`src/rtl/wrapper_arbiter_pkg.sv`:
```
// Shared constants for the wrapper arbiter: FSM state codes, the "no grant"
// index, the default watchdog limit and a small index-to-one-hot helper.
package wrapper_arbiter_pkg;

    localparam logic [2:0] ST_IDLE  = 3'd0;
    localparam logic [2:0] ST_GRANT = 3'd1;
    localparam logic [2:0] ST_START = 3'd2;
    localparam logic [2:0] ST_WLOW  = 3'd3;
    localparam logic [2:0] ST_WHIGH = 3'd4;
    localparam logic [2:0] ST_DONE  = 3'd5;
    localparam logic [2:0] ST_ERR   = 3'd6;

    localparam logic [1:0] IDX_NONE    = 2'd3;
    localparam logic [7:0] TMO_DEFAULT = 8'd200;

    // Convert a requester index to a one-hot vector; IDX_NONE maps to zero.
    function automatic logic [2:0] idx_to_onehot(input logic [1:0] idx);
        logic [2:0] oh;
        case (idx)
            2'd0:    oh = 3'b001;
            2'd1:    oh = 3'b010;
            2'd2:    oh = 3'b100;
            default: oh = 3'b000;
        endcase
        return oh;
    endfunction

endpackage

```
`src/rtl/wrapper_arbiter_cnt.sv`:
```
// 8-bit up counter with synchronous clear and count enable, used as the
// per-job watchdog. Clear has priority over enable.
module wrapper_arbiter_cnt (
    input  logic       clk,
    input  logic       rst,
    input  logic       clr,
    input  logic       en,
    output logic [7:0] q
);

    logic [7:0] cnt_d;
    logic [7:0] cnt_q;

    // Next count value: clear, increment or hold.
    always_comb begin
        if (clr) begin
            cnt_d = 8'd0;
        end else if (en) begin
            cnt_d = cnt_q + 8'd1;
        end else begin
            cnt_d = cnt_q;
        end
    end

    // Count register, asynchronously cleared by the active-low reset.
    always_ff @(posedge clk or negedge rst) begin
        if (!rst) begin
            cnt_q <= 8'd0;
        end else begin
            cnt_q <= cnt_d;
        end
    end

    assign q = cnt_q;

endmodule

```
`src/rtl/wrapper_arbiter_rr_pick.sv`:
```
// Rotating-priority picker for three requesters. The search starts at the
// requester after ptr and wraps; purely combinational.
module rr_pick
    import wrapper_arbiter_pkg::*;
(
    input  logic [2:0] req,
    input  logic [1:0] ptr,
    output logic       valid,
    output logic [1:0] idx
);

    logic [1:0] first_s;
    logic [2:0] cand_s;

    // Walk the three candidates in priority order, keep the first that requests.
    always_comb begin
        valid  = 1'b0;
        idx    = IDX_NONE;
        cand_s = 3'd0;
        if (ptr >= 2'd2) begin
            first_s = 2'd0;
        end else begin
            first_s = ptr + 2'd1;
        end
        for (int k = 0; k < 3; k++) begin
            cand_s = {1'b0, first_s} + k[2:0];
            if (cand_s >= 3'd3) begin
                cand_s = cand_s - 3'd3;
            end else begin
                cand_s = cand_s;
            end
            if (!valid && req[cand_s[1:0]]) begin
                valid = 1'b1;
                idx   = cand_s[1:0];
            end else begin
                valid = valid;
            end
        end
    end

endmodule

```
`src/rtl/wrapper_arbiter.sv`:
```
// Three-requester arbiter for a shared wrapper engine. Grants one job at a
// time with rotating priority, starts the wrapper, tracks its wDone
// handshake and falls into an error state if the job overruns TMO cycles.
module wrapper_arbiter
    import wrapper_arbiter_pkg::*;
#(
    parameter logic [7:0] TMO = TMO_DEFAULT
) (
    input  logic       clk,
    input  logic       rst,
    input  logic [2:0] req,
    input  logic       wDone,
    input  logic       clr_err,
    output logic       wstart,
    output logic [2:0] gnt,
    output logic [1:0] sel,
    output logic [2:0] done,
    output logic       busy,
    output logic       err
);

    logic [2:0] state_d, state_q;
    logic [1:0] ptr_d,   ptr_q;
    logic [1:0] win_d,   win_q;

    logic       pick_valid_s;
    logic [1:0] pick_idx_s;
    logic [7:0] wdog_s;
    logic       wdog_clr_s;
    logic       wdog_en_s;
    logic       tmo_hit_s;

    rr_pick u_pick (
        .req   (req),
        .ptr   (ptr_q),
        .valid (pick_valid_s),
        .idx   (pick_idx_s)
    );

    wrapper_arbiter_cnt u_wdog (
        .clk (clk),
        .rst (rst),
        .clr (wdog_clr_s),
        .en  (wdog_en_s),
        .q   (wdog_s)
    );

    // Watchdog is cleared in START so it reads zero on the first WLOW cycle;
    // the last counting cycle is TMO-1, so ERR is entered TMO cycles after WLOW.
    assign wdog_clr_s = (state_q == ST_START);
    assign wdog_en_s  = (state_q == ST_WLOW) || (state_q == ST_WHIGH);
    assign tmo_hit_s  = (wdog_s == (TMO - 8'd1));

    // Next-state, winner capture and priority pointer update.
    always_comb begin
        state_d = state_q;
        ptr_d   = ptr_q;
        win_d   = win_q;
        case (state_q)
            ST_IDLE: begin
                if ((req != 3'b000) && wDone && pick_valid_s) begin
                    state_d = ST_GRANT;
                    win_d   = pick_idx_s;
                end else begin
                    state_d = ST_IDLE;
                end
            end
            ST_GRANT: state_d = ST_START;
            ST_START: state_d = ST_WLOW;
            ST_WLOW: begin
                if (tmo_hit_s) begin
                    state_d = ST_ERR;
                end else if (!wDone) begin
                    state_d = ST_WHIGH;
                end else begin
                    state_d = ST_WLOW;
                end
            end
            ST_WHIGH: begin
                if (tmo_hit_s) begin
                    state_d = ST_ERR;
                end else if (wDone) begin
                    state_d = ST_DONE;
                end else begin
                    state_d = ST_WHIGH;
                end
            end
            ST_DONE: begin
                state_d = ST_IDLE;
                ptr_d   = win_q;
            end
            ST_ERR: begin
                if (clr_err) begin
                    state_d = ST_IDLE;
                    ptr_d   = win_q;
                end else begin
                    state_d = ST_ERR;
                end
            end
            default: state_d = ST_IDLE;
        endcase
    end

    // State, pointer and winner registers; ptr resets to 2 so requester 0 wins first.
    always_ff @(posedge clk or negedge rst) begin
        if (!rst) begin
            state_q <= ST_IDLE;
            ptr_q   <= 2'd2;
            win_q   <= IDX_NONE;
        end else begin
            state_q <= state_d;
            ptr_q   <= ptr_d;
            win_q   <= win_d;
        end
    end

    // Moore output decode from the state and registered winner only.
    always_comb begin
        wstart = 1'b0;
        gnt    = 3'b000;
        sel    = IDX_NONE;
        done   = 3'b000;
        busy   = 1'b1;
        err    = 1'b0;
        case (state_q)
            ST_IDLE: busy = 1'b0;
            ST_GRANT, ST_WLOW, ST_WHIGH: begin
                gnt = idx_to_onehot(win_q);
                sel = win_q;
            end
            ST_START: begin
                gnt    = idx_to_onehot(win_q);
                sel    = win_q;
                wstart = 1'b1;
            end
            ST_DONE: begin
                gnt  = idx_to_onehot(win_q);
                sel  = win_q;
                done = idx_to_onehot(win_q);
            end
            ST_ERR: begin
                gnt = idx_to_onehot(win_q);
                sel = win_q;
                err = 1'b1;
            end
            default: busy = 1'b0;
        endcase
    end

endmodule

```
`config.mk`:
```
export PLATFORM = ihp-sg13g2
export DESIGN_NAME = wrapper_arbiter
export DESIGN_NICKNAME = d
export VERILOG_FILES = /design/src/rtl/wrapper_arbiter_pkg.sv /design/src/rtl/wrapper_arbiter_cnt.sv /design/src/rtl/wrapper_arbiter_rr_pick.sv /design/src/rtl/wrapper_arbiter.sv
export SDC_FILE = /design/constraint.sdc
export NUM_CORES = 1
export LEC_CHECK = 0
export ABC_AREA = 1
export ABC_CLOCK_PERIOD_IN_PS = 1190
export CAP_MARGIN = 20
export CELL_PAD_IN_SITES_DETAIL_PLACEMENT = 1
export CELL_PAD_IN_SITES_GLOBAL_PLACEMENT = 1
export CORE_MARGIN = 20
export CORE_UTILIZATION = 46
export CTS_CLUSTER_SIZE = 5
export DETAILED_ROUTE_END_ITERATION = 10
export DONT_BUFFER_PORTS = 1
export PLACE_DENSITY = 0.77
export SLEW_MARGIN = 10
export SYNTH_ARGS = -nofsm -noshare
export SYNTH_HDL_FRONTEND = slang
export SYNTH_SLANG_ARGS = --single-unit
```
`constraint.sdc`:
```
create_clock -name clk -period 1.19 [get_ports clk]
set_clock_uncertainty 0.05 [all_clocks]
set_input_delay 0.0595 -clock clk [delete_from_list [all_inputs] [get_ports clk]]
set_output_delay 0.0595 -clock clk [all_outputs]
set_load 0.1 [all_outputs]
```
==> Word-level counts from Yosys, hierarchy flattened <==
Cells that the tools add are included.
W data, S select, Z words.
{ "totals": {"reg_bits": 15, "output_inout_bits": 11, "in_bits": 7} }
{ "op_classes": {"mux": 34, "n_reduce_logical": 15, "addsub": 7, "n_eq_ne": 10, "order_cmp": 7} }
{ "ops": {"columns": ["op", "n"], "rows": [
  ["$mux W2", 10],
  ["$pmux W3 S6", 1],
  ["$mux W8", 2],
  ["$mux W3", 5],
  ["$mux W1", 11],
  ["$eq A3 B3 Y1 const B", 3],
  ["$lt A2 B3 Y1 const B", 3],
  ["$pmux W3 S3", 1],
  ["$add A8 B1 Y8 const B", 1],
  ["$eq A8 B8 Y1 const B", 1],
  ["$bmux W1 S2", 3],
  ["$eq A3 B2 Y1 const B", 2],
  ["$ge A3 B2 Y1 const B", 2],
  ["$reduce_or A6 Y1", 1],
  ["$sub A2 B2 Y2 const B", 3],
  ["$ge A2 B2 Y1 const B", 2],
  ["$logic_and A1 B1 Y1", 4],
  ["$pmux W2 S2", 1],
  ["$reduce_and A2 Y1", 2],
  ["$reduce_bool A2 Y1", 2],
  ["$add A2 B1 Y3 const B", 1],
  ["$add A2 B2 Y3 const B", 1],
  ["$eq A3 B1 Y1 const B", 1],
  ["$logic_not A3 Y1", 1],
  ["8 further kinds", 9]
]} }

==> Logic depth before layout (Yosys ltp) <==
Gate-level depths: netlist of run 1.
{ "depth": {"word_depth": 16, "depth_mapped": 9, "depth_no_buf": 8} }

==> Cells and area by module <==
A second synthesis of run 1 with hierarchy kept.
{ "unflattened": {"cells_unflattened": 154, "hier_area_um2": 1836.2} }
{ "by_module_without_submodules": {"columns": ["mod", "area_per_inst_um2", "instances", "cells_each", "seq_area_each_um2"], "rows": [
  ["wrapper_arbiter", 894.5, 1, 78, 342.9],
  ["wrapper_arbiter_cnt", 678.6, 1, 45, 391.9],
  ["rr_pick", 263.1, 1, 31, 0.0]
]} }

==> Least setup slack after synthesis of run 1 <==
OpenSTA, ideal clock, no wires.
{ "synth_path": {"path_kind": "flip-flop to output port", "from": "register state_q[0]", "to": "output port gnt[0]", "n_path_buf": 0, "arrival_time_ps": 2960, "path_stages_with_launch": 5, "path_slack_ps": -1879, "path_cell_list": "dfrbpq_1 nor2_2 o21ai_1 nand2_1 nor2_1"} }
{ "synth_between": {"elab_chain_cells": 3} }
{ "synth_rtl": {"columns": ["item", "line_no", "source"], "rows": [
  ["start, declared", "wrapper_arbiter.sv:22", "logic [2:0] state_d, state_q;"],
  ["start signal, assigned", "wrapper_arbiter.sv:111", "state_q <= state_d;"],
  ["$eq A3 B2 Y1 (tied with other cells)", "wrapper_arbiter.sv:125", "case (state_q)"],
  ["$reduce_or A6 Y1 (no source line) (*)", null, null],
  ["$mux W3 (*)", null, null],
  ["end, declared", "wrapper_arbiter.sv:15", "output logic [2:0] gnt,"]
]} }
Mark *: on every way between the ends. The rest lies on a longest branch, timed or not.

==> Worst setup path in the final report of run 1 <==
{ "layout_path": {"from": "register state_q[2]", "to": "output port gnt[1]"} }
Same word-level chain as after synthesis.

==> impl_metrics.tcl, run 1 <==
set metrics [dict create \
    outcome "finished, final reports clean" \
    syn_area_um2 1780 \
    postRouteWirelength_mm 3.90 \
    tritoncts "built" \
    drc_errors 0 \
    ant_nets 0 \
    vdd_ir_drop_max_v 0.0100 \
    vias 989 \
    powerDensity_nw_per_um2 1260 \
    avgSynthCellArea_um2 12.9 \
    die_area_um2 10400 \
    vias_per_cell 5.82 \
    worst_pin_slew_ps 245 \
    criticalPathCategory "reg2out" \
    synth_area_leaders "dfrbpq_1, nand3_1, nand2_1, nor2_1, nor3_1" \
    fin_cells 170 \
    design_area_um2 2160 \
    synthXorXnorAreaFrac_pct 0 \
    slew_headroom_pct 90.2 \
    syn_nets 145 \
    numCtsBuffers 5 \
    total_power_mw 2.71 \
    p_leak_nw 78.0 \
    setup_violations 0 \
    n_fill_cell 255 \
    wl_per_cell_um 22.9 \
    synth_compound_area_share_pct 7.24 \
    htreeDepth 2 \
    final_cell_mix "nand2_1, nand3_1, nor2_1, inv_1, buf_1" \
    synth_top_area_share_pct 41.3 \
    cts_num_sinks 15 \
    synth_top_area_cell "dfrbpq_1" \
    ff_latch_area_um2 744 \
    path_clk_slew_ps 50 \
    floorplan.initialDensity_pct 50.6 \
    synth_comb_area_leader "simple AND/OR/NAND/NOR gates" \
    final_common_cell "nand2_1" \
    hpwlAfterDp_mm 2.85 \
    syn2layout_area_growth_pct 21.2 \
    port_buffers 0 \
    grt-ovfl-total 0 \
    clock_path_buffers 2 \
    post-route-min-period_ps 1170 \
    core_um2 3510 \
    drv_slew 0 \
    drv_fanout 0 \
    ys.flop_type "dfrbpq_1" \
    place_inst 150 \
    synth-simple-area-share_pct 43.5 \
    fin_crit_sh_pct 98.5 \
    grt_max_degree 16 \
    multi_input_area_um2 942 \
    critPathLaunchType "flop" \
    row_count 15 \
    ys_seq_area_share_pct 41.3 \
    grt_usage_pct 5.15 \
    endpoint_kind "output port" \
    dr.pass1.iters 4 \
    grt_antenna_before_repair 0 \
    drv_cap 0 \
    synth_cells 138 \
    die_y_um 102 \
    drive_gt1_share_pct 24.1 \
    drt_iter0_drc 51 \
    synthMuxAreaShare_pct 0 \
    yosysUniqueCellTypes 20 \
    gp_congestion 0.529 \
    synth-seq-cells 15 \
    die_w_um 102 \
    nWellTaps 0 \
    place_area_um2 1950 \
    num_antenna_cells 0 \
    clk_latency_ps 190 \
    cts_root_buf "buf_2" \
    ys_warn_count 1 \
    path_max_fanout 7 \
    hold_viol_final 0 \
    worst_hold_slack_ps 55.7 \
    nNetsFinal 176 \
    cp-startpoint "state_q[2]$_DFF_PN0_" \
    min-delay-start "clr_err" \
    critPathRequiredTime_ps 1080 \
    max_freq_mhz 853 \
    grt_pass1_wl_mm 5.98 \
    critPathArrivalTime_ps 1060 \
    pin_count 18 \
    grt_pass1_vias 1014 \
    finish.utilization_pct 61.4 \
    hold_class "in2reg" \
    regToRegStartpoint "state_q[2]$_DFF_PN0_" \
]
## worst max-delay path: stages (launching register included)
cell and delay [ps]:
dfrbpq_2 220, buf_1 110, o21ai_1 210, nand2_2 130
nor2_2 90, buf_8 120
## final timing paths
kind,to,slack [ps],cells after the start
max reg2reg,ptr_q[1]$_DFFE_PN1P_,130,7
min in group asynchronous,ptr_q[1]$_DFFE_PN1P_,450,2
max,gnt[1],20,5
max in group asynchronous,u_wdog.q[5]$_DFFE_PN0P_,310,3
min reg2reg,u_wdog.q[1]$_DFFE_PN0P_,250,2
min,state_q[2]$_DFF_PN0_,60,2
## final cells by class
| type | count | share of cell area [%] |
|---|---|---|
| Inverter | 16 | 4.38 |
| Multi-Input combinational cell | 105 | 43.7 |
| Sequential cell | 15 | 34.5 |
| Clock buffer | 7 | 2.78 |
| Timing Repair Buffer | 26 | 14.4 |
| Clock inverter | 1 | 0.253 |
## flip-flops by register name, indices dropped and copies added, names as in the netlist
register / cells
state_q: 3
u_wdog.q: 8
win_q: 2
ptr_q: 2
## kinds of logic (layout without fill, tap and decap cells)
logic type             after synthesis  in the layout
buffers and inverters               18             50
AND/OR/NAND/NOR                     92             92
AO/OA/AOI/OAI                       13             13
flip-flops                          15             15
## per-layer routing
layer   share of wire [%]  up-vias  GRT usage (%)  routed length [um]
Metal1                  -      524              -                   -
Metal4               0.72        0              0                  28
Metal3                 48        5           8.58                1890
Metal2                 51      460           12.5                1990
Metal5                  0        -              0                   0
## metrics by stage
| stage | setup slack (ps) | TNS (ps) |
|---|---|---|
| 2_1_floorplan | -1150 | -13200 |
| 3_3_place_gp | 171 | 0 |
| 3_5_place_dp | 94.7 | 0 |
| 4_1_cts | 18.0 | 0 |
| 5_1_grt | -66.3 | -249 |
| 6_report | 17.8 | 0 |
## power by group
part	switching, mW	internal, mW
Clock	0.121	0.104
Sequential	0.125	0.899
Combinational	1.03	0.434
## synthesized netlist by cell type, types with 2 or more instances
| library cell | number |
|---|---|
| nand2_1 | 23 |
| nor2_1 | 21 |
| nand2_2 | 3 |
| inv_1 | 14 |
| buf_8 | 2 |
| a21oi_1 | 4 |
| nand3_1 | 19 |
| o21ai_1 | 6 |
| nor3_1 | 10 |
| dfrbpq_1 | 15 |
| nand2b_1 | 2 |
| nor2b_1 | 6 |
| nand4_1 | 2 |
| nor2_2 | 5 |
## repair_timing
item | 4_1_cts | 5_1_grt
resized for setup | 4 | 3
setup endpoints to repair | 6 | 8
gates cloned | 0 | 0
pin swaps | 2 | 2
hold buffers | 2 | 0
setup buffers | 2 | 5
endpoints found under the hold margin | 17 | 0
No activity file was read; power rests on OpenSTA's default activity.
==> inputs of run 2 (changes only) <==
--- a/config.mk
+++ b/config.mk
@@ -8,3 +8,3 @@
 export ABC_AREA = 1
-export ABC_CLOCK_PERIOD_IN_PS = 1190
+export ABC_CLOCK_PERIOD_IN_PS = 1400
 export CAP_MARGIN = 20
@@ -12,8 +12,8 @@
 export CELL_PAD_IN_SITES_GLOBAL_PLACEMENT = 1
-export CORE_MARGIN = 20
-export CORE_UTILIZATION = 46
+export CORE_AREA = 20 20 83 86
 export CTS_CLUSTER_SIZE = 5
 export DETAILED_ROUTE_END_ITERATION = 10
+export DIE_AREA = 0 0 103 106
 export DONT_BUFFER_PORTS = 1
-export PLACE_DENSITY = 0.77
+export PLACE_DENSITY = 0.76
 export SLEW_MARGIN = 10
==> constraint.sdc (replaced) <==
create_clock -name clk -period 1.4 [get_ports clk]
set_clock_uncertainty 0.05 [all_clocks]
set_input_delay 0.21 -clock clk [delete_from_list [all_inputs] [get_ports clk]]
set_output_delay 0.21 -clock clk [all_outputs]
set_load 0.1 [all_outputs]
==> run 2 against run 1 <==
Against the previous run: non-clock buffer count is 12 lower; power shrank 19%; combinational power down 21%; utilization down 8.7 points; global-route usage shrank 0.11 points; die area is 4.6% higher; sequential cell count unchanged; sequential share of layout area grew 2.6 points; critical endpoint is now sel[1]; largest power group unchanged; highest routed layer unchanged.
==> impl_metrics.tcl, run 2 (synthesis gave the netlist of run 1 again) <==
set metrics [dict create \
    outcome "finished, final reports clean" \
    pin_count 18 \
    seqPwrFrac_pct 39.2 \
    cts_resized 0 \
    hold_class "in2async" \
    hpwlAfterDp_mm 2.79 \
    critPathRequiredTime_ps 1140 \
    core_um2 3770 \
    ff_latch_area_um2 738 \
    ant_nets 0 \
    gp_congestion 0.521 \
    place_ws_ps 318 \
    path_clk_slew_ps 50 \
    n_fill_cell 284 \
    criticalPathCategory "reg2out" \
    drive_gt1_share_pct 23.7 \
    largest_reg_flops 8 \
    fin_crit_sh_pct 91.3 \
    worst_pin_slew_ps 221 \
    switching_share_pct 47.4 \
    num_antenna_cells 0 \
    final_common_cell "nand2_1" \
    slew_headroom_pct 91.2 \
    cts_num_sinks 15 \
    grt_pass1_wl_mm 5.86 \
    numCtsBuffers 5 \
    worst_hold_slack_ps 70.5 \
    place_area_um2 1940 \
    p_comb_share_pct 53.1 \
    grt_pass1_vias 990 \
    finalWorstSetupSlack_ps 122 \
    die_y_um 106 \
    die_area_um2 10900 \
    drc_errors 0 \
    critPathCapture "sel[1]" \
    wl_per_cell_um 22.5 \
    syn2layout_area_growth_pct 11.9 \
    drv_slew 0 \
    critPathArrivalTime_ps 1020 \
    rr_worst_depth 7 \
    vias_per_cell 6.06 \
    holdBufCountCts 0 \
    drt_iter0_drc 26 \
    grt_antenna_before_repair 0 \
    finish.utilization_pct 52.7 \
    htreeDepth 2 \
    grt_max_degree 16 \
    post-route-min-period_ps 1280 \
    cts_root_buf "buf_2" \
    powerDensity_nw_per_um2 1100 \
    place_inst 150 \
    wl_metal2_mm 1.95 \
    final_cell_mix "nand2_1, nand3_1, nor2_1, inv_1" \
    wl_metal4_um 18 \
    internal_power_mw 1.15 \
    r2r_end "u_wdog.q[7]$_DFFE_PN0P_" \
    rsz0062_at_grt "no" \
    drv_fanout 0 \
    cts_setup_buffers 0 \
    vdd_ir_drop_max_v 0.00234 \
    clk_latency_ps 180 \
    reg2reg_slack_ps 320 \
    p_switching_mw 1.04 \
    design_area_um2 1990 \
    nNetsFinal 164 \
    path_max_fanout 5 \
    postRouteWirelength_mm 3.51 \
    die_w_um 103 \
    critPathLaunchType "flop" \
    clock_path_buffers 2 \
    regToRegStartpoint "state_q[2]$_DFF_PN0_" \
    routed-wl-metal3_mm 1.54 \
    multi_input_area_um2 942 \
    fin_cells 156 \
    p_leak_nw 103 \
    port_buffers 0 \
    setup_violations 0 \
    tritoncts "built" \
    floorplan.initialDensity_pct 47.1 \
    dr.pass1.iters 4 \
    hold_viol_final 0 \
    grt_usage_pct 5.04 \
    vias 946 \
    row_count 16 \
    max_freq_mhz 782 \
    cp-startpoint "state_q[0]$_DFF_PN0_" \
    grt-ovfl-total 0 \
    clkPwrFrac_pct 7.7 \
    endpoint_kind "output port" \
    drv_cap 0 \
    nWellTaps 0 \
]
-- run 2: changes by cell type in the layout (fill, tap and decap cells not counted), sizes merged --
| cell | previous run | this run |
|---|---|---|
| dlygate4sd3 | 2 | 0 |
| buf | 31 | 19 |
-- run 2: how the worst min path moves through the flow --
stage	start	end	slack, ps	cells after the start
after global placement	u_wdog.q[1]$_DFFE_PN0P_	u_wdog.q[1]$_DFFE_PN0P_	230	2
after floorplan	u_wdog.q[1]$_DFFE_PN0P_	u_wdog.q[1]$_DFFE_PN0P_	220	2
after detailed placement	u_wdog.q[1]$_DFFE_PN0P_	u_wdog.q[1]$_DFFE_PN0P_	240	2
after global routing	rst	u_wdog.q[2]$_DFFE_PN0P_	40	0
after CTS	rst	u_wdog.q[7]$_DFFE_PN0P_	70	0
final	rst	u_wdog.q[7]$_DFFE_PN0P_	70	0
-- run 2: layer usage --
metal / GRT usage [%] / vias to the layer above / part of all wire, %
Metal4: 0 / 0 / 0.51
Metal2: 13.1 / 447 / 55
Metal3: 7.80 / 2 / 44
Metal1: - / 497 / -
Metal5: 0 / - / 0
-- run 2: worst max-delay path: stages, from the launching register on --
cell,delay (ps)
dfrbpq_2,220
nor2_2,70
o21ai_1,200
nand2_2,130
buf_2,220
-- run 2: area by class of cell --
| type | instances | area share (%) |
|---|---|---|
| flip-flops and latches | 15 | 37.1 |
| inverters | 16 | 4.74 |
| repair buffers | 14 | 8.30 |
| multi-input cells | 105 | 47.3 |
| clock buffers | 5 | 2.28 |
| clock inverters | 1 | 0.273 |
-- run 2: metrics by stage --
stage,TNS (ps),power [mW]
detailed placement,0,2.03
global route,0,2.33
CTS,0,2.21
global placement,0,2.01
floorplan,-10040,1.77
finish,0,2.19
-- run 2: power groups by stage --
stage	Clock (mW)	Sequential, mW	Combinational [mW]
6_report	0.168	0.857	1.16
5_1_grt	0.196	0.870	1.26
4_1_cts	0.176	0.857	1.17
3_5_place_dp	0	0.867	1.17
2_1_floorplan	0	0.832	0.942
3_3_place_gp	0	0.858	1.15
